Note: the PDK is modified. The flow below ran on ASAP7 with modified .lib files, in which the cells' delays, pin capacitances and power were randomly rescaled. The results are therefore not those of the original ASAP7. The other PDK files (.lef, .gds, wire RC) are unchanged.

<file path="src/rtl/adc_scan_sequencer_if.sv">
// Sequencer-side bundle: ADC conversion control plus the tagged result handshake.
// The master is the scan sequencer; the slave is the ADC wrapper and result consumer.
interface adc_scan_if #(
    parameter int WIDTH = 8,
    parameter int CH_W  = 2
);
    logic [CH_W-1:0]  mux_sel;
    logic             adc_start;
    logic             adc_done;
    logic [WIDTH-1:0] adc_code;
    logic             res_valid;
    logic             res_ready;
    logic [CH_W-1:0]  res_ch;
    logic [WIDTH-1:0] res_data;

    modport master (
        output mux_sel, adc_start,
        input  adc_done, adc_code,
        output res_valid, res_ch, res_data,
        input  res_ready
    );

    modport slave (
        input  mux_sel, adc_start,
        output adc_done, adc_code,
        input  res_valid, res_ch, res_data,
        output res_ready
    );
endinterface

</file>
<file path="src/rtl/adc_scan_sequencer.sv">
// Scans enabled mux channels, settles, averages 2^AVG_LOG2 SAR codes per channel
// and hands out one tagged result per channel over valid/ready.
module adc_scan_sequencer #(
    parameter int WIDTH             = 8,
    parameter int NUM_CH            = 4,
    parameter int MUX_SETTLE_CYCLES = 1000,
    parameter int AVG_LOG2          = 2,
    parameter int TIMEOUT_CYCLES    = 200000,
    parameter int CH_W              = (NUM_CH > 2) ? $clog2(NUM_CH) : 1
) (
    input  logic              clk,
    input  logic              reset,
    input  logic              enable,
    input  logic [NUM_CH-1:0] ch_mask,
    adc_scan_if.master        bus,
    output logic              scan_done,
    output logic              busy,
    output logic              conv_timeout
);
    localparam int PTR_W   = CH_W + 1;
    localparam int ACC_W   = WIDTH + AVG_LOG2;
    localparam int SMP_W   = AVG_LOG2 + 1;
    localparam int CNT_MAX = (MUX_SETTLE_CYCLES > TIMEOUT_CYCLES) ? MUX_SETTLE_CYCLES : TIMEOUT_CYCLES;
    localparam int CNT_W   = $clog2(CNT_MAX + 1);

    localparam logic [SMP_W-1:0] NSAMP      = SMP_W'(1 << AVG_LOG2);
    localparam logic [CNT_W-1:0] SETTLE_LD  = CNT_W'(MUX_SETTLE_CYCLES - 1);
    localparam logic [CNT_W-1:0] TIMEOUT_LD = CNT_W'(TIMEOUT_CYCLES - 1);

    localparam logic [2:0] S_IDLE   = 3'd0;
    localparam logic [2:0] S_SELECT = 3'd1;
    localparam logic [2:0] S_SETTLE = 3'd2;
    localparam logic [2:0] S_START  = 3'd3;
    localparam logic [2:0] S_WAIT   = 3'd4;
    localparam logic [2:0] S_OUTPUT = 3'd5;

    logic [2:0]        state_q, state_d;
    logic [NUM_CH-1:0] scan_mask_q, scan_mask_d;
    logic [PTR_W-1:0]  ptr_q, ptr_d;
    logic [CH_W-1:0]   mux_sel_q, mux_sel_d;
    logic [ACC_W-1:0]  acc_q, acc_d;
    logic [SMP_W-1:0]  samp_q, samp_d;
    logic [CNT_W-1:0]  cnt_q, cnt_d;
    logic [WIDTH-1:0]  res_data_q, res_data_d;
    logic              scan_done_q, scan_done_d;
    logic              timeout_q, timeout_d;

    logic              sel_found;
    logic [CH_W-1:0]   sel_ch;
    logic [ACC_W-1:0]  acc_sum;
    logic [SMP_W-1:0]  samp_inc;
    logic [PTR_W-1:0]  ch_next;

    // Descending walk so the lowest qualifying channel is the one left standing.
    always_comb begin
        sel_found = 1'b0;
        sel_ch    = '0;
        for (int i = NUM_CH - 1; i >= 0; i--) begin
            if (scan_mask_q[i] && (PTR_W'(i) >= ptr_q)) begin
                sel_found = 1'b1;
                sel_ch    = CH_W'(i);
            end
        end
    end

    assign acc_sum  = acc_q + ACC_W'(bus.adc_code);
    assign samp_inc = samp_q + SMP_W'(1);
    assign ch_next  = {1'b0, mux_sel_q} + PTR_W'(1);

    always_comb begin
        state_d     = state_q;
        scan_mask_d = scan_mask_q;
        ptr_d       = ptr_q;
        mux_sel_d   = mux_sel_q;
        acc_d       = acc_q;
        samp_d      = samp_q;
        cnt_d       = cnt_q;
        res_data_d  = res_data_q;
        scan_done_d = 1'b0;
        timeout_d   = timeout_q;

        unique case (state_q)
            S_IDLE: begin
                if (enable && (ch_mask != '0)) begin
                    scan_mask_d = ch_mask;
                    ptr_d       = '0;
                    state_d     = S_SELECT;
                end
            end
            S_SELECT: begin
                if (sel_found) begin
                    mux_sel_d = sel_ch;
                    acc_d     = '0;
                    samp_d    = '0;
                    cnt_d     = SETTLE_LD;
                    state_d   = S_SETTLE;
                end else begin
                    scan_done_d = 1'b1;
                    if (enable && (ch_mask != '0)) begin
                        scan_mask_d = ch_mask;
                        ptr_d       = '0;
                    end else begin
                        state_d = S_IDLE;
                    end
                end
            end
            S_SETTLE: begin
                if (cnt_q == '0) begin
                    state_d = S_START;
                end else begin
                    cnt_d = cnt_q - CNT_W'(1);
                end
            end
            S_START: begin
                cnt_d   = TIMEOUT_LD;
                state_d = S_WAIT;
            end
            S_WAIT: begin
                // A done arriving on the expiry cycle wins over the timeout.
                if (bus.adc_done) begin
                    acc_d  = acc_sum;
                    samp_d = samp_inc;
                    if (samp_inc == NSAMP) begin
                        res_data_d = WIDTH'(acc_sum >> AVG_LOG2);
                        state_d    = S_OUTPUT;
                    end else begin
                        state_d = S_START;
                    end
                end else if (cnt_q == '0) begin
                    timeout_d = 1'b1;
                    ptr_d     = ch_next;
                    state_d   = enable ? S_SELECT : S_IDLE;
                end else begin
                    cnt_d = cnt_q - CNT_W'(1);
                end
            end
            S_OUTPUT: begin
                if (bus.res_ready) begin
                    ptr_d   = ch_next;
                    state_d = enable ? S_SELECT : S_IDLE;
                end
            end
            default: state_d = S_IDLE;
        endcase
    end

    always_ff @(posedge clk) begin
        if (reset) begin
            state_q     <= S_IDLE;
            scan_mask_q <= '0;
            ptr_q       <= '0;
            mux_sel_q   <= '0;
            acc_q       <= '0;
            samp_q      <= '0;
            cnt_q       <= '0;
            res_data_q  <= '0;
            scan_done_q <= 1'b0;
            timeout_q   <= 1'b0;
        end else begin
            state_q     <= state_d;
            scan_mask_q <= scan_mask_d;
            ptr_q       <= ptr_d;
            mux_sel_q   <= mux_sel_d;
            acc_q       <= acc_d;
            samp_q      <= samp_d;
            cnt_q       <= cnt_d;
            res_data_q  <= res_data_d;
            scan_done_q <= scan_done_d;
            timeout_q   <= timeout_d;
        end
    end

    assign bus.mux_sel   = mux_sel_q;
    assign bus.adc_start = (state_q == S_START);
    assign bus.res_valid = (state_q == S_OUTPUT);
    assign bus.res_ch    = mux_sel_q;
    assign bus.res_data  = res_data_q;
    assign scan_done     = scan_done_q;
    assign busy          = (state_q != S_IDLE);
    assign conv_timeout  = timeout_q;
endmodule

</file>
<file path="src/flat_wrapper.sv">
// flat-port wrapper written by rule: the top's interface ports become plain ports
module adc_scan_sequencer_flat 
#(
    parameter int WIDTH             = 8,
    parameter int NUM_CH            = 4,
    parameter int MUX_SETTLE_CYCLES = 1000,
    parameter int AVG_LOG2          = 2,
    parameter int TIMEOUT_CYCLES    = 200000,
    parameter int CH_W              = (NUM_CH > 2) ? $clog2(NUM_CH) : 1
)
  (clk, reset, enable, ch_mask, scan_done, busy, conv_timeout, bus_mux_sel, bus_adc_start, bus_adc_done, bus_adc_code, bus_res_valid, bus_res_ch, bus_res_data, bus_res_ready);
  adc_scan_if #(.WIDTH(WIDTH), .CH_W(CH_W)) bus_i ();
  input  logic clk;
  input  logic reset;
  input  logic enable;
  input  logic [NUM_CH-1:0] ch_mask;
  output logic scan_done;
  output logic busy;
  output logic conv_timeout;
  output wire logic [$bits(bus_i.mux_sel)-1:0] bus_mux_sel;
  output wire logic [$bits(bus_i.adc_start)-1:0] bus_adc_start;
  input wire logic [$bits(bus_i.adc_done)-1:0] bus_adc_done;
  input wire logic [$bits(bus_i.adc_code)-1:0] bus_adc_code;
  output wire logic [$bits(bus_i.res_valid)-1:0] bus_res_valid;
  output wire logic [$bits(bus_i.res_ch)-1:0] bus_res_ch;
  output wire logic [$bits(bus_i.res_data)-1:0] bus_res_data;
  input wire logic [$bits(bus_i.res_ready)-1:0] bus_res_ready;
  assign bus_mux_sel = bus_i.mux_sel;
  assign bus_adc_start = bus_i.adc_start;
  assign bus_i.adc_done = bus_adc_done;
  assign bus_i.adc_code = bus_adc_code;
  assign bus_res_valid = bus_i.res_valid;
  assign bus_res_ch = bus_i.res_ch;
  assign bus_res_data = bus_i.res_data;
  assign bus_i.res_ready = bus_res_ready;
  adc_scan_sequencer #(.WIDTH(WIDTH), .NUM_CH(NUM_CH), .MUX_SETTLE_CYCLES(MUX_SETTLE_CYCLES), .AVG_LOG2(AVG_LOG2), .TIMEOUT_CYCLES(TIMEOUT_CYCLES), .CH_W(CH_W)) u_core (.clk(clk), .reset(reset), .enable(enable), .ch_mask(ch_mask), .bus(bus_i), .scan_done(scan_done), .busy(busy), .conv_timeout(conv_timeout));
endmodule
</file>
<file path="config.mk">
export PLATFORM = asap7
export DESIGN_NAME = adc_scan_sequencer_flat
export DESIGN_NICKNAME = d
export VERILOG_FILES = /design/src/rtl/adc_scan_sequencer_if.sv /design/src/rtl/adc_scan_sequencer.sv /design/src/flat_wrapper.sv
export SDC_FILE = /design/constraint.sdc
export NUM_CORES = 1
export LEC_CHECK = 0
export BC_NLDM_LIB_FILES = /design/modified/asap7sc7p5t_AO_RVT_FF_nldm_211120.lib /design/modified/asap7sc7p5t_INVBUF_RVT_FF_nldm_220122.lib /design/modified/asap7sc7p5t_OA_RVT_FF_nldm_211120.lib /design/modified/asap7sc7p5t_SIMPLE_RVT_FF_nldm_211120.lib /design/modified/asap7sc7p5t_SEQ_RVT_FF_nldm_220123.lib
export BUFFER_PORTS_ARGS = -buffer_cell BUFx2_ASAP7_75t_R
export CORE_ASPECT_RATIO = 1.4
export CORE_MARGIN = 1.5
export CORE_UTILIZATION = 43
export CORNER = BC
export CTS_BUF_LIST = BUFx16f_ASAP7_75t_R
export DETAILED_ROUTE_END_ITERATION = 10
export REMOVE_ABC_BUFFERS = 1
export SETUP_SLACK_MARGIN = 10.0
export SYNTH_ARGS = -nofsm -noshare
export SYNTH_HDL_FRONTEND = slang
export SYNTH_SLANG_ARGS = --single-unit
</file>
<file path="constraint.sdc">
# times in ps, capacitances in fF
create_clock -name clk -period 320 [get_ports clk]
set_input_delay 32 -clock clk [delete_from_list [all_inputs] [get_ports clk]]
set_output_delay 32 -clock clk [all_outputs]
set_load 1 [all_outputs]
</file>
<file path="asap7_excerpts/config.mk">
# Some lines of asap7/config.mk
# The design's config.mk overrides what is set with ?=.
export DONT_USE_CELLS          = *x1p*_ASAP7* *xp*_ASAP7*
export DONT_USE_CELLS          += SDF* ICG*
export MIN_ROUTING_LAYER       ?= M2
export MIN_CLK_ROUTING_LAYER   ?= M4
export MAX_ROUTING_LAYER       ?= M7
</file>
<file path="asap7_excerpts/tech.lef">
# Some lines of asap7/lef/asap7_tech_1x_201209.lef
LAYER M1
  TYPE ROUTING ;
  DIRECTION VERTICAL ;
  PITCH 0.036 ;
  WIDTH 0.018 ;
END M1
LAYER M2
  TYPE ROUTING ;
  DIRECTION HORIZONTAL ;
  WIDTH 0.018 ;
  PITCH 0.045 0.036 ;
END M2
LAYER M3
  TYPE ROUTING ;
  DIRECTION VERTICAL ;
  PITCH 0.036 ;
  WIDTH 0.018 ;
END M3
LAYER M4
  TYPE ROUTING ;
  DIRECTION HORIZONTAL ;
  PITCH 0.048 ;
  WIDTH 0.024 ;
END M4
LAYER M5
  TYPE ROUTING ;
  DIRECTION VERTICAL ;
  PITCH 0.048 ;
  WIDTH 0.024 ;
END M5
LAYER M6
  TYPE ROUTING ;
  DIRECTION HORIZONTAL ;
  PITCH 0.064 ;
  WIDTH 0.032 ;
END M6
LAYER M7
  TYPE ROUTING ;
  DIRECTION VERTICAL ;
  PITCH 0.064 ;
  WIDTH 0.032 ;
  TYPE ROUTING ;
  DIRECTION VERTICAL ;
END M7
# Some lines of asap7/lef/asap7sc7p5t_28_R_1x_220121a.lef
SITE asap7sc7p5t
  CLASS CORE ;
  SIZE 0.054 BY 0.270 ;
END asap7sc7p5t
</file>
<file path="asap7_excerpts/setRC.tcl">
# Some lines of asap7/setRC.tcl
# kohm/um and fF/um, for estimates until the routed wires are extracted.
set_layer_rc -layer M2 -resistance 4.62311E-02 -capacitance 1.84542E-01
set_layer_rc -layer M3 -resistance 3.63251E-02 -capacitance 1.53955E-01
set_layer_rc -layer M4 -resistance 2.03083E-02 -capacitance 1.89434E-01
set_layer_rc -layer M5 -resistance 1.93005E-02 -capacitance 1.71593E-01
set_layer_rc -layer M6 -resistance 1.18619E-02 -capacitance 1.76146E-01
set_layer_rc -layer M7 -resistance 1.25311E-02 -capacitance 1.47030E-01
set_wire_rc -signal -resistance 3.23151E-02 -capacitance 1.73323E-01
set_wire_rc -clock -resistance 5.13971E-02 -capacitance 1.44549E-01
</file>
<file path="asap7_excerpts/modified/cells.lib">
/* modified .lib (not the original values) */
/* Excerpt of the modified library that the flow read. Cells: for some kinds of gate, the type with
   the most total area after synthesis of run 1. Some cells of the worst setup path after layout of
   run 1 are included. Some of that path's arcs have their delay table, with only the index points
   near the path's slews and loads. Of an arc's conditions, only those that set its delay on the
   path are kept. Further tables are examples, with their first few index points only. All files
   have the units and conditions of the first. Other cells, attributes and tables are omitted. */
/* /design/modified/asap7sc7p5t_AO_RVT_FF_nldm_211120.lib (modified) */
library (asap7sc7p5t_AO_RVT_FF_nldm_211120) {
  delay_model : table_lookup;
  capacitive_load_unit (1,ff);
  leakage_power_unit : "1pW";
  time_unit : "1ps";
  voltage_unit : "1V";
  input_threshold_pct_fall : 50;
  input_threshold_pct_rise : 50;
  nom_voltage : 0.77;
  output_threshold_pct_fall : 50;
  output_threshold_pct_rise : 50;
  slew_lower_threshold_pct_fall : 10;
  slew_lower_threshold_pct_rise : 10;
  slew_upper_threshold_pct_fall : 90;
  slew_upper_threshold_pct_rise : 90;
  lu_table_template (delay_template_7x7_x1) {
    variable_1 : input_net_transition;
    variable_2 : total_output_net_capacitance;
  }
  cell (AO21x1_ASAP7_75t_R) {
    area : 0.08748;
    leakage_power () {
      value : 175.512;
    }
    pin (Y) {
      direction : output;
      function : "(A1 * A2) + (B)";
      max_capacitance : 46.08;
    }
    pin (A1) {
      direction : input;
      capacitance : 0.78121;
    }
    pin (A2) {
      direction : input;
      capacitance : 0.799058;
    }
    pin (B) {
      direction : input;
      capacitance : 0.799423;
    }
  }
  cell (AO221x1_ASAP7_75t_R) {
    area : 0.1458;
    pin (Y) {
      direction : output;
      function : "(A1 * A2) + (B1 * B2) + (C)";
      max_capacitance : 46.08;
      timing () {
        related_pin : "B2";
        timing_sense : positive_unate;
        timing_type : combinational;
        when : "(A1 * !A2 * B1 * !C)";
        cell_fall (delay_template_7x7_x1) {
          index_1 ("10, 20");
          index_2 ("1.44, 2.88, 5.76");
          values ( \
            "21.5063, 25.4265, 32.2391", \
            "24.2023, 28.1087, 34.9247" \
          );
        }
      }
    }
    pin (A1) {
      direction : input;
      capacitance : 0.660741;
    }
    pin (A2) {
      direction : input;
      capacitance : 0.617667;
    }
    pin (B1) {
      direction : input;
      capacitance : 0.718748;
    }
    pin (B2) {
      direction : input;
      capacitance : 0.677358;
    }
    pin (C) {
      direction : input;
      capacitance : 0.673359;
    }
  }
}
/* /design/modified/asap7sc7p5t_INVBUF_RVT_FF_nldm_220122.lib (modified) */
library (asap7sc7p5t_INVBUF_RVT_FF_nldm_211120) {
  lu_table_template (delay_template_7x7_x1) {
    variable_1 : input_net_transition;
    variable_2 : total_output_net_capacitance;
  }
  cell (BUFx2_ASAP7_75t_R) {
    area : 0.0729;
    leakage_power () {
      value : 111.333;
    }
    pin (Y) {
      direction : output;
      function : "A";
      max_capacitance : 92.16;
    }
    pin (A) {
      direction : input;
      capacitance : 0.784777;
    }
  }
  cell (BUFx3_ASAP7_75t_R) {
    area : 0.08748;
    pin (Y) {
      direction : output;
      function : "A";
      max_capacitance : 92.16;
      timing () {
        related_pin : "A";
        timing_sense : positive_unate;
        timing_type : combinational;
        cell_fall (delay_template_7x7_x1) {
          index_1 ("10, 20, 40");
          index_2 ("2.88, 5.76, 11.52, 23.04");
          values ( \
            "10.7806, 12.6773, 16.037, 22.3999", \
            "12.9369, 14.8372, 18.2059, 24.5637", \
            "16.2355, 18.22, 21.655, 28.043" \
          );
        }
      }
    }
    pin (A) {
      direction : input;
      capacitance : 0.943178;
    }
  }
  cell (INVx1_ASAP7_75t_R) {
    area : 0.04374;
    leakage_power () {
      value : 62.2969;
    }
    pin (Y) {
      direction : output;
      function : "!A";
      max_capacitance : 46.08;
      timing () {
        related_pin : "A";
        timing_sense : negative_unate;
        timing_type : combinational;
        cell_fall (delay_template_7x7_x1) {
          index_1 ("20, 40");
          index_2 ("0.72, 1.44, 2.88");
          values ( \
            "8.70644, 11.8874, 16.7999", \
            "10.9407, 15.2295, 21.8723" \
          );
        }
      }
    }
    pin (A) {
      direction : input;
      capacitance : 0.752088;
    }
  }
}
/* /design/modified/asap7sc7p5t_OA_RVT_FF_nldm_211120.lib (modified) */
library (asap7sc7p5t_OA_RVT_FF_nldm_211120) {
  lu_table_template (delay_template_7x7_x1) {
    variable_1 : input_net_transition;
    variable_2 : total_output_net_capacitance;
  }
  power_lut_template (power_template_7x7_x1) {
    variable_1 : input_transition_time;
    variable_2 : total_output_net_capacitance;
  }
  cell (OA211x2_ASAP7_75t_R) {
    area : 0.11664;
    pin (Y) {
      direction : output;
      function : "(A1 * B * C) + (A2 * B * C)";
      max_capacitance : 92.16;
      timing () {
        related_pin : "B";
        timing_sense : positive_unate;
        timing_type : combinational;
        when : "(A1 * A2 * C)";
        cell_fall (delay_template_7x7_x1) {
          index_1 ("10, 20");
          index_2 ("1.44, 2.88, 5.76");
          values ( \
            "20.909, 23.1232, 26.6525", \
            "23.3173, 25.5347, 29.0654" \
          );
        }
      }
    }
    pin (A1) {
      direction : input;
      capacitance : 0.508696;
    }
    pin (A2) {
      direction : input;
      capacitance : 0.536194;
    }
    pin (B) {
      direction : input;
      capacitance : 0.410796;
    }
    pin (C) {
      direction : input;
      capacitance : 0.420425;
    }
  }
  cell (OA21x2_ASAP7_75t_R) {
    area : 0.10206;
    leakage_power () {
      value : 210.74;
    }
    pin (Y) {
      direction : output;
      function : "(A1 * B) + (A2 * B)";
      max_capacitance : 92.16;
      internal_power () {
        related_pin : "B";
        when : "(!A1 * A2)";
        rise_power (power_template_7x7_x1) {
          index_1 ("5, 10, 20");
          index_2 ("1.44, 2.88, 5.76");
          values ( \
            "0.400191, 0.418711, 0.439349", \
            "0.389317, 0.406607, 0.428342", \
            "0.380551, 0.392924, 0.400546" \
          );
        }
      }
    }
    pin (A1) {
      direction : input;
      capacitance : 0.581256;
    }
    pin (A2) {
      direction : input;
      capacitance : 0.609581;
    }
    pin (B) {
      direction : input;
      capacitance : 0.598142;
    }
  }
}
/* /design/modified/asap7sc7p5t_SIMPLE_RVT_FF_nldm_211120.lib (modified) */
library (asap7sc7p5t_SIMPLE_RVT_FF_nldm_250407) {
  lu_table_template (delay_template_7x7) {
    variable_1 : input_net_transition;
    variable_2 : total_output_net_capacitance;
  }
  power_lut_template (power_template_7x7) {
    variable_1 : input_transition_time;
    variable_2 : total_output_net_capacitance;
  }
  cell (AND2x2_ASAP7_75t_R) {
    area : 0.08748;
    cell_leakage_power : 116.979;
    leakage_power () {
      value : 116.979;
    }
    pin (Y) {
      direction : output;
      function : "(A * B)";
      max_capacitance : 92.16;
      timing () {
        related_pin : "A";
        timing_sense : positive_unate;
        timing_type : combinational;
        cell_fall (delay_template_7x7) {
          index_1 ("10, 20, 40");
          index_2 ("1.44, 2.88, 5.76");
          values ( \
            "16.9845, 19.3085, 23.2635", \
            "20.4102, 22.7353, 26.6945", \
            "25.834, 28.2618, 32.3072" \
          );
        }
      }
    }
    pin (A) {
      direction : input;
      capacitance : 0.661667;
    }
    pin (B) {
      direction : input;
      capacitance : 0.675103;
    }
  }
  cell (MAJx2_ASAP7_75t_R) {
    area : 0.13122;
    cell_leakage_power : 271.385;
    leakage_power () {
      value : 271.385;
    }
    pin (Y) {
      direction : output;
      function : "(A * B) + (A * C) + (B * C)";
      max_capacitance : 92.16;
      timing () {
        related_pin : "C";
        timing_sense : positive_unate;
        timing_type : combinational;
        when : "(!A * B)";
        cell_fall (delay_template_7x7) {
          index_1 ("10, 20");
          index_2 ("1.44, 2.88");
          values ( \
            "18.9578, 21.2717", \
            "21.1803, 23.4894" \
          );
        }
      }
    }
    pin (A) {
      direction : input;
      capacitance : 0.798708;
    }
    pin (B) {
      direction : input;
      capacitance : 1.51335;
    }
    pin (C) {
      direction : input;
      capacitance : 1.30324;
    }
  }
  cell (NAND2x1_ASAP7_75t_R) {
    area : 0.08748;
    cell_leakage_power : 82.5158;
    leakage_power () {
      value : 82.5158;
    }
    pin (Y) {
      direction : output;
      function : "(!A) + (!B)";
      max_capacitance : 46.08;
      internal_power () {
        related_pin : "B";
        rise_power (power_template_7x7) {
          index_1 ("5, 10");
          index_2 ("0.72, 1.44");
          values ( \
            "0.383308, 0.41908", \
            "0.3496, 0.380635" \
          );
        }
      }
    }
    pin (A) {
      direction : input;
      capacitance : 1.43504;
    }
    pin (B) {
      direction : input;
      capacitance : 1.43713;
    }
  }
  cell (NAND3x1_ASAP7_75t_R) {
    area : 0.16038;
    pin (Y) {
      direction : output;
      function : "(!A) + (!B) + (!C)";
      max_capacitance : 46.08;
      timing () {
        related_pin : "C";
        timing_sense : negative_unate;
        timing_type : combinational;
        cell_rise (delay_template_7x7) {
          index_1 ("10, 20");
          index_2 ("0.72, 1.44, 2.88");
          values ( \
            "14.8775, 17.3246, 22.0794", \
            "18.9001, 21.3989, 26.166" \
          );
        }
      }
    }
    pin (A) {
      direction : input;
      capacitance : 1.8895;
    }
    pin (B) {
      direction : input;
      capacitance : 1.83801;
    }
    pin (C) {
      direction : input;
      capacitance : 1.77344;
    }
  }
  cell (NOR2x1_ASAP7_75t_R) {
    area : 0.08748;
    cell_leakage_power : 71.103;
    leakage_power () {
      value : 71.103;
    }
    pin (Y) {
      direction : output;
      function : "(!A * !B)";
      max_capacitance : 46.08;
      timing () {
        related_pin : "A";
        timing_sense : negative_unate;
        timing_type : combinational;
        cell_rise (delay_template_7x7) {
          index_1 ("5, 10");
          index_2 ("0.72, 1.44");
          values ( \
            "6.24663, 7.9858", \
            "7.36866, 9.16334" \
          );
        }
      }
    }
    pin (A) {
      direction : input;
      capacitance : 1.07855;
    }
    pin (B) {
      direction : input;
      capacitance : 1.09315;
    }
  }
  cell (OR3x1_ASAP7_75t_R) {
    area : 0.08748;
    cell_leakage_power : 143.429;
    leakage_power () {
      value : 143.429;
    }
    pin (Y) {
      direction : output;
      function : "(A) + (B) + (C)";
      max_capacitance : 46.08;
      timing () {
        related_pin : "B";
        timing_sense : positive_unate;
        timing_type : combinational;
        cell_fall (delay_template_7x7) {
          index_1 ("5, 10, 20");
          index_2 ("0.72, 1.44");
          values ( \
            "21.9073, 24.8308", \
            "23.1133, 26.0292", \
            "25.6213, 28.5348" \
          );
        }
      }
    }
    pin (A) {
      direction : input;
      capacitance : 0.908636;
    }
    pin (B) {
      direction : input;
      capacitance : 0.85233;
    }
    pin (C) {
      direction : input;
      capacitance : 0.898313;
    }
  }
  cell (XNOR2x2_ASAP7_75t_R) {
    area : 0.16038;
    cell_leakage_power : 179.063;
    leakage_power () {
      value : 179.063;
    }
    pin (Y) {
      direction : output;
      function : "(A * B) + (!A * !B)";
      max_capacitance : 92.16;
      timing () {
        related_pin : "A";
        timing_sense : non_unate;
        timing_type : combinational;
        cell_rise (delay_template_7x7) {
          index_1 ("5, 10");
          index_2 ("1.44, 2.88");
          values ( \
            "24.2603, 26.9132", \
            "25.6121, 28.2713" \
          );
        }
      }
    }
    pin (A) {
      direction : input;
      capacitance : 1.42856;
    }
    pin (B) {
      direction : input;
      capacitance : 1.33893;
    }
  }
}
/* /design/modified/asap7sc7p5t_SEQ_RVT_FF_nldm_220123.lib (modified) */
library (asap7sc7p5t_SEQ_RVT_FF_nldm_220123) {
  lu_table_template (delay_template_7x7) {
    variable_1 : input_net_transition;
    variable_2 : total_output_net_capacitance;
  }
  power_lut_template (passive_power_template_7x1) {
    variable_1 : input_transition_time;
  }
  cell (DFFHQNx1_ASAP7_75t_R) {
    area : 0.2916;
    leakage_power () {
      value : 253.173;
    }
    pin (QN) {
      direction : output;
      function : "IQN";
      max_capacitance : 46.08;
      timing () {
        related_pin : "CLK";
        timing_sense : non_unate;
        timing_type : rising_edge;
        cell_rise (delay_template_7x7) {
          index_1 ("5, 10");
          index_2 ("1.44, 2.88, 5.76");
          values ( \
            "50.4372, 57.8447, 70.2433", \
            "52.5222, 59.9382, 72.3646" \
          );
        }
      }
    }
    pin (CLK) {
      direction : input;
      capacitance : 0.568991;
      internal_power () {
        when : "(!D * !QN)";
        fall_power (passive_power_template_7x1) {
          index_1 ("5, 10");
          values ( \
            "0.919722, 0.912298" \
          );
        }
      }
    }
    pin (D) {
      direction : input;
      capacitance : 0.677272;
    }
    ff (IQN,IQNN) {
      clocked_on : "CLK";
      next_state : "!D";
    }
  }
}
</file>
(results with the modified .lib)
* After elaboration in Yosys (flattened, before gate mapping)
Cells that the tools add are included.
** Operators by class
- Add/subtract/negate cells :: 4
- $lt $le $gt $ge :: 4
- Equal/unequal tests :: 16
- Mux-type cells :: 38
- Bitwise gates (word level) :: 2
- Reductions and logical operators :: 22
** Operators with widths (count)
- 18-bit case mux with 4 select lines :: 1
- 18-bit two-way mux :: 3
- 3-bit two-way mux :: 15
- 10-bit two-way mux :: 2
- 10-bit case mux with 2 select lines :: 1
- 18-bit zero test :: 1
- 3-bit case mux with 6 select lines :: 1
- 18-bit by 1-bit subtractor with 18-bit output, second input constant :: 1
- 3-bit case mux with 4 select lines :: 1
- 3-bit AND reduction :: 4
- 4-bit nonzero test :: 3
- 10-bit by 8-bit adder with 10-bit output :: 1
- 2-bit by 1-bit inequality test with 1-bit output, second input constant :: 5
- 5-bit AND reduction :: 2
- 3-bit == test, second input constant :: 3
- 2-bit two-way mux :: 4
- 4-bit two-way mux :: 2
- 4-bit case mux with 2 select lines :: 1
- 3-bit by 2-bit == test with 1-bit output, second input constant :: 2
- 1-bit by 3-bit >= comparator with 1-bit output, first input constant :: 2
- 2-bit by 3-bit >= comparator with 1-bit output, first input constant :: 2
- 1-bit two-way mux :: 6
- 2-bit inequality test, second input constant :: 3
- 3-bit by 2-bit inequality test with 1-bit output, second input constant :: 2
- 11 further kinds :: 18
** Word-level totals
- Register bits after elaboration :: 53
- Input bits :: 17
- Word-level logic and storage cells :: 96

* Logic depth before layout (Yosys ltp)
Gate-level depths: netlist of run 1.
- Depth after elaboration :: 8
- Gate-level depth with buffers :: 11

* Least setup slack after synthesis of run 1
No wires, ideal clock.
- Kind :: register -> register
- Start point :: reg u_core.acc_q[1]
- End point :: reg u_core.res_data_q[6], in the netlist u_core.bus.res_data[6]
- Library setup time :: 20.9 ps
- Arrival time :: 277.6 ps
- Setup slack :: 21.5 ps
- Stages on the path, launching flop included :: 11
- Period minus slack after synthesis :: 298.5 ps
- Path through :: DFFHQNx1 > INVx1 > FAx1 > INVx1 > MAJx2 > AO221x1 > OA211x2 > OR3x1 > BUFx2 > NAND3x1 > AND3x1
** Between the ends
- Cells in the longest elaborated chain, start to end :: 1
** Ends and longest elaborated chain
- start: declaration :: RTL line adc_scan_sequencer.sv:41 : logic [ACC_W-1:0] acc_q, acc_d;
- start signal: assignment :: RTL line adc_scan_sequencer.sv:153 : acc_q <= '0;
- start signal: assignment :: RTL line adc_scan_sequencer.sv:164 : acc_q <= acc_d;
- 10-bit by 8-bit adder with 10-bit output :: RTL line adc_scan_sequencer.sv:66 : assign acc_sum = acc_q + ACC_W'(bus.adc_code);
- end signal: assignment :: RTL line adc_scan_sequencer.sv:167 : res_data_q <= res_data_d;
- end: declaration :: RTL line adc_scan_sequencer.sv:44 : logic [WIDTH-1:0] res_data_q, res_data_d;
No other way between the ends.
A chain may end at the register's enable or synchronous reset.

* Final worst setup path of run 1
- Start point :: reg u_core.acc_q[0]
- End point :: reg u_core.res_data_q[6], in the netlist u_core.bus.res_data[6]
Same word-level chain as after synthesis.

* Cells and area after synthesis of run 1, for the excerpt's cell types
** Instances and area
- DFFHQNx1 :: count 53, area of all instances 15.455 um2
- OA21x2 :: count 27, area of all instances 2.756 um2
- NAND2x1 :: count 31, area of all instances 2.712 um2
- NOR2x1 :: count 29, area of all instances 2.537 um2
- OA211x2 :: count 18, area of all instances 2.100 um2
- AND2x2 :: count 23, area of all instances 2.012 um2
- INVx1 :: count 41, area of all instances 1.793 um2
- XNOR2x2 :: count 11, area of all instances 1.764 um2
- AO21x1 :: count 20, area of all instances 1.750 um2
- BUFx2 :: count 22, area of all instances 1.604 um2
- OR3x1 :: count 15, area of all instances 1.312 um2
- AO221x1 :: count 8, area of all instances 1.166 um2
- MAJx2 :: count 5, area of all instances 0.656 um2
- NAND3x1 :: count 4, area of all instances 0.642 um2
- BUFx3 :: count 1, area of all instances 0.087 um2
- other types (24) :: count 102, area of all instances 11.854 um2
- total :: count 410, area of all instances 50.199 um2

* Worst setup path after layout of run 1, arc by arc
Extracted parasitics: loads include the wires, and delays are computed at the effective capacitance, not at the whole load.
** Launch
- Kind :: register -> register
- Launch clock arrival :: 24.2 ps
** Arc by arc
- DFFHQNx1 :: pins CLK -> QN, transitions rise -> rise, wire delay to the input 0.0 ps, input transition 7.0 ps, output load 2.68 fF, cell delay 57.6 ps
- INVx1 :: pins A -> Y, transitions rise -> fall, wire delay to the input 0.1 ps, input transition 33.9 ps, output load 2.29 fF, cell delay 17.7 ps
- AND2x2 :: pins A -> Y, transitions fall -> fall, wire delay to the input 0.1 ps, input transition 22.7 ps, output load 2.13 fF, cell delay 22.2 ps
- FAx1 :: pins CI -> CON, transitions fall -> rise, wire delay to the input 0.2 ps, input transition 9.6 ps, output load 2.22 fF, cell delay 20.7 ps
- INVx1 :: pins A -> Y, transitions rise -> fall, wire delay to the input 0.1 ps, input transition 38.9 ps, output load 1.38 fF, cell delay 14.7 ps
- MAJx2 :: pins C -> Y, transitions fall -> fall, wire delay to the input 0.1 ps, input transition 18.3 ps, output load 2.22 fF, cell delay 21.9 ps
- AO221x1 :: pins B2 -> Y, transitions fall -> fall, wire delay to the input 0.3 ps, input transition 10.4 ps, output load 2.16 fF, cell delay 23.4 ps
- OA211x2 :: pins B -> Y, transitions fall -> fall, wire delay to the input 0.4 ps, input transition 15.2 ps, output load 1.01 fF, cell delay 21.5 ps
- OR3x1 :: pins B -> Y, transitions fall -> fall, wire delay to the input 0.1 ps, input transition 7.7 ps, output load 1.20 fF, cell delay 24.4 ps
- BUFx3 :: pins A -> Y, transitions fall -> fall, wire delay to the input 0.2 ps, input transition 12.5 ps, output load 9.37 fF, cell delay 14.6 ps
- NAND3x1 :: pins C -> Y, transitions fall -> rise, wire delay to the input 1.7 ps, input transition 15.2 ps, output load 0.84 fF, cell delay 17.3 ps
- AND3x1 :: pins A -> Y, transitions rise -> rise, wire delay to the input 0.1 ps, input transition 25.9 ps, output load 0.74 fF, cell delay 21.5 ps
** End of the path
- Arrival time :: 304.9 ps
- Required time :: 332.5 ps
- Setup slack :: 27.6 ps

(results with the modified .lib)
==> results of run 1 <==
## sequential cells by signal (all words and copies together) (netlist names)
| name | count |
|---|---|
| u_core.scan_mask_q | 4 |
| u_core.acc_q | 10 |
| u_core.state_q | 3 |
| u_core.bus.res_data | 8 |
| u_core.scan_done | 1 |
| u_core.conv_timeout | 1 |
| u_core.ptr_q | 3 |
| u_core.samp_q | 3 |
| u_core.cnt_q | 18 |
| u_core.bus.mux_sel | 2 |
## kinds of logic (layout without fill, tap and decap cells)
family / after synthesis / after routing / share of synthesized area [%]
flops: 53 / 53 / 30.8
fa+ha+maj: 6 / 6 / 1.71
xor+xnor: 13 / 13 / 4.15
simple gates: 154 / 154 / 29.2
compound gates: 115 / 115 / 26.5
buf+inv: 69 / 97 / 7.73
## routing by layer
layer	global-route usage [%]	vias to the layer above	part of all wire, %
M7	0	-	0
M4	1.40	22	4.8
M3	14.0	115	53
M1	-	1502	-
M6	0	0	0
M2	13.8	2014	40
M5	1.42	0	2.2
## synthesized netlist by cell type, drive strengths merged
library cell | instances | share of area (%)
AND2 | 23 | 4.0
AND3 | 23 | 4.7
AND4 | 11 | 2.3
AND5 | 4 | 0.93
AO21 | 20 | 3.5
AO22 | 2 | 0.52
AO221 | 8 | 2.3
AO31 | 1 | 0.46
AO32 | 11 | 2.6
AOI21 | 8 | 1.9
AOI211 | 3 | 1.0
AOI22 | 2 | 0.58
AOI221 | 2 | 0.81
BUF | 24 | 3.7
DFFHQN | 53 | 31
FA | 1 | 0.41
INV | 45 | 4.1
MAJ | 5 | 1.3
NAND2 | 32 | 5.7
NAND3 | 4 | 1.3
NOR2 | 29 | 5.1
OA21 | 27 | 5.5
OA211 | 18 | 4.2
OAI21 | 11 | 2.6
OAI22 | 2 | 0.58
OR2 | 2 | 0.35
OR3 | 16 | 2.8
OR4 | 9 | 1.8
OR5 | 1 | 0.23
XNOR2 | 11 | 3.5
XOR2 | 2 | 0.64
## final cells by class
class,instances,area share (%)
Tap cell,92,4.77
Multi-Input combinational cell,288,54.9
Sequential cell,53,27.5
Inverter,45,3.63
Clock inverter,2,0.233
Timing Repair Buffer,45,6.14
Clock buffer,5,2.85
## metrics by stage
stage               cells  TNS (ps)  setup WS [ps]  hold slack, ps
floorplan             386     -9.11          -9.11            23.3
global placement      523         0           22.0            44.0
detailed placement    523         0           22.0            44.1
CTS                   530         0           25.6            15.9
global route          530         0           15.6            15.2
finish                530         0           27.6            16.0
## power groups by stage
stage / Combinational (mW) / Sequential (mW) / Clock (mW)
finish: 0.749 / 0.445 / 0.281
global route: 0.776 / 0.447 / 0.292
CTS: 0.751 / 0.446 / 0.285
detailed placement: 0.750 / 0.452 / 0
global placement: 0.747 / 0.452 / 0
floorplan: 0.637 / 0.463 / 0
## critical path: cells and delay by family (launching register included)
kind | cells | cell delay [ps]
fa+ha+maj | 2 | 43
flops | 1 | 58
compound gates | 2 | 45
buf+inv | 3 | 47
simple gates | 4 | 86
## path summary, 6_finish.rpt
check	from	end	slack, ps	depth (start not counted)
worst max register to register	u_core.acc_q[0]$_SDFFE_PP0P_	u_core.bus.res_data[6]$_SDFFE_PP0P_	28	11
worst min register to register	u_core.conv_timeout$_SDFFE_PP0P_	u_core.conv_timeout$_SDFFE_PP0P_	54	2
worst max-delay path	u_core.acc_q[0]$_SDFFE_PP0P_	u_core.bus.res_data[6]$_SDFFE_PP0P_	28	11
worst min-delay path	ch_mask[0]	u_core.scan_mask_q[0]$_SDFFE_PP0P_	16	2
==> flow_summary.yaml, run 1 <==
route:
  wl_m3_um: 528
  drcViolationCount: 0
  vias: 3653
  drt-vias-per-instance: 6.89
  dr.pass1.iters: 4
  wl_um: 995
  wl_m2_um: 396
  drtAntennaViolNets: 0
  wire_per_inst_um: 1.88
  drt_iter0_drc: 83
  dr_wl_m4_um: 48
power_and_ir_drop:
  power_frac_clock_pct: 19.1
  leakage_nw: 59.3
  ir_worst_vdd_v: 0.00787
  p_comb_share_pct: 50.8
  power.share.sequential_pct: 30.2
  netSwitchingPower_mw: 0.507
  p_per_area_nw_per_um2: 26200
  swShare_pct: 34.4
  p_total_mw: 1.47
  internal-power_mw: 0.967
timing:
  slew_headroom_pct: 67.1
  rsz0062_at_grt: "no"
  hold_viol_final: 0
  worst_slew_pin_slew_ps: 105
  setup_viol: 0
  finalCriticalPeriod_ps: 292
  slew_viol_final: 0
  max_freq_mhz: 3420
  period_share_pct: 91.4
  skew_ps: 2.93
synth:
  synthCells: 410
  yosysSeqAreaShare_pct: 30.8
  yosysWarnings: 1
  ys_ff_latch: 53
  synth.avg_cell_area_um2: 0.122
  synth_area_um2: 50.2
  synth.distinct_cells: 39
clock_tree:
  cts_hold_buffers: 0
  cts.clk_slew.worst_paths_ps: 9
  cts.root.buffer_cell: "BUFx16f"
  clock_path_buffers: 2
  cts_resized: 0
  cts_setup_buffers: 0
  clock-sinks: 53
  cts_tree: "built"
  cts_buffers: 5
  htreeDepth: 2
  clock_latency_ps: 26
place:
  placed_area_um2: 54.5
  portBuffers: 33
  gp_congestion: 0.524
  place_hpwl_um: 738
die:
  floorplan.die_area_um2: 191
  fp.dieW_um: 12.1
  coreArea_um2: 113
  initial_utilization_pct: 44.6
  die_y_um: 15.8
  io-pin-count: 34
  num_rows: 46
critical_path:
  cpMaxStageDelayCell: "DFFHQNx1"
  crit_top_cell: "INVx1"
  critPathMaxStageDelay_ps: 58
  worst_ep_arrival_time_ps: 305
  cp-end-kind: "register"
  crit_fanout: 8
  critPathRequiredTime_ps: 332
  startpoint_type: "register"
  cp_cell_sequence: "INVx1 > AND2x2 > FAx1 > INVx1 > MAJx2 > AO221x1 > OA211x2 > OR3x1 > BUFx3 > NAND3x1 > AND3x1"
  crit_type: "reg2reg"
cells_and_area:
  final_common_cell: "DFFHQNx1"
  layout_common_cells: "DFFHQNx1, INVx1, BUFx2"
  layout-drive-gt1-share_pct: 34.5
  fillers: 640
  finish.utilization_pct: 49.9
  final_cell_area_um2: 56.2
  multi_input_area_um2: 30.9
  regArea_um2: 15.5
  nNetsFinal: 456
  syn_to_final_growth_pct: 12.0
  num_antenna_cells: 0
flow_run:
  maxCapViolCount: 0
global_route:
  grt_use_total_pct: 6.38
  grt-ovfl-total: 0
  grt_pass1_vias: 3456
  grt_pass1_wl_um: 1630
  grt_max_degree: 29
worst_hold_path:
  holdCritPathClass: "in2reg"
outcome:
  outcome: "completed"
Note: power is estimated with default switching activity, not from simulation.
==> run 2, diff against run 1 <==
RECOVER_POWER = 25   (was unset)
(results with the modified .lib)
==> flow_summary.yaml, run 2 (synthesis results as in run 1) <==
route:
  dr_wl_m4_um: 47
  drt_iter0_drc: 83
  drt-vias-per-instance: 6.88
  wl_m2_um: 397
  dr.pass1.iters: 3
  drcViolationCount: 0
  wl_um: 995
  wl_m3_um: 528
  wire_per_inst_um: 1.88
  drtAntennaViolNets: 0
  vias: 3649
die:
  die_y_um: 15.8
  initial_utilization_pct: 44.6
  num_rows: 46
  fp.dieW_um: 12.1
  io-pin-count: 34
  floorplan.die_area_um2: 191
  coreArea_um2: 113
timing:
  skew_ps: 2.91
  worst_slew_pin_slew_ps: 105
  hold_viol_final: 0
  setup_viol: 0
  whs_ps: 16.1
  slew_headroom_pct: 67.1
  finalCriticalPeriod_ps: 292
  rsz0062_at_grt: "no"
  period_share_pct: 91.4
  slew_viol_final: 0
  max_freq_mhz: 3420
  setup_tns_ps: 0
global_route:
  grt_pass1_wl_um: 1630
  grt-ovfl-total: 0
  grt_use_total_pct: 6.38
  grt_max_degree: 29
  grt_pass1_vias: 3456
worst_hold_path:
  holdCritPathClass: "in2reg"
critical_path:
  cpMaxStageDelayCell: "DFFHQNx1"
  crit_fanout: 8
  crit_type: "reg2reg"
  crit_top_cell: "INVx1"
  r2r_slack_ps: 28
  worst_ep_arrival_time_ps: 305
  cp_cell_sequence: "INVx1 > AND2x2 > FAx1 > INVx1 > MAJx2 > AO221x1 > OA211x2 > OR3x1 > BUFx3 > NAND3x1 > AND3x1"
  cp_top_family: "simple AND/OR/NAND/NOR gates"
  cp-end-kind: "register"
  critPathBufInv: 3
  critPathMaxStageDelay_ps: 58
  startpoint_type: "register"
  critPathRequiredTime_ps: 332
flow_run:
  maxCapViolCount: 0
clock_tree:
  cts_buffers: 5
  clock-sinks: 53
  cts_setup_buffers: 0
  cts_tree: "built"
  cts_resized: 0
  cts_hold_buffers: 0
  clock_path_buffers: 2
  htreeDepth: 2
  clock_latency_ps: 26
  cts.root.buffer_cell: "BUFx16f"
  cts.clk_slew.worst_paths_ps: 9
cells_and_area:
  nNetsFinal: 456
  syn_to_final_growth_pct: 12.0
  final_common_cell: "DFFHQNx1"
  fillers: 639
  multi_input_area_um2: 30.9
  regArea_um2: 15.5
  layout_common_cells: "DFFHQNx1, INVx1, BUFx2"
  num_antenna_cells: 0
  final_cell_area_um2: 56.2
  finalNonFillerCells: 530
  largest_reg_flops: 18
  layout-drive-gt1-share_pct: 34.2
  top_register: "u_core.cnt_q"
power_and_ir_drop:
  ir_worst_vdd_v: 0.00787
  leakage_nw: 59.2
  p_per_area_nw_per_um2: 26200
place:
  place_hpwl_um: 738
  portBuffers: 33
  gp_congestion: 0.524
  dp_cells: 523
  placed_area_um2: 54.5
outcome:
  outcome: "completed"
[run 2: layer usage]
metal	vias to the layer above	global-route usage, %	part of all wire (%)
M1	1502	-	-
M2	2014	13.8	40
M3	111	14.0	53
M4	22	1.40	4.7
M5	0	1.42	2.2
M6	0	0	0
M7	-	0	0
[run 2: final cells by class]
cell class	instances	area share (%)
repair buffers	45	6.12
flip-flops and latches	53	27.5
clock buffers	5	2.85
clock inverters	2	0.233
multi-input cells	288	54.9
well taps	92	4.77
inverters	45	3.61
[run 2: final timing paths]
check | endpoint | cells past startpoint | startpoint
worst max-delay path | u_core.bus.res_data[6]$_SDFFE_PP0P_ | 11 | u_core.acc_q[0]$_SDFFE_PP0P_
worst min-delay path | u_core.scan_mask_q[0]$_SDFFE_PP0P_ | 2 | ch_mask[0]
worst max register to register | u_core.bus.res_data[6]$_SDFFE_PP0P_ | 11 | u_core.acc_q[0]$_SDFFE_PP0P_
worst min register to register | u_core.conv_timeout$_SDFFE_PP0P_ | 2 | u_core.conv_timeout$_SDFFE_PP0P_
[run 2: metrics by stage]
stage | setup slack [ps] | power, mW | util, %
after floorplan | -9.11 | 1.10 | -
after detailed placement | 22.0 | 1.20 | 48.4
after global placement | 22.0 | 1.20 | 48.4
final | 27.6 | 1.47 | 49.9
after CTS | 25.6 | 1.48 | 49.9
after global routing | 15.6 | 1.51 | 49.9
[run 2: report_power, final]
part | switching, mW | internal, mW
logic | 0.353 | 0.394
clock network | 0.109 | 0.172
registers | 0.0445 | 0.400
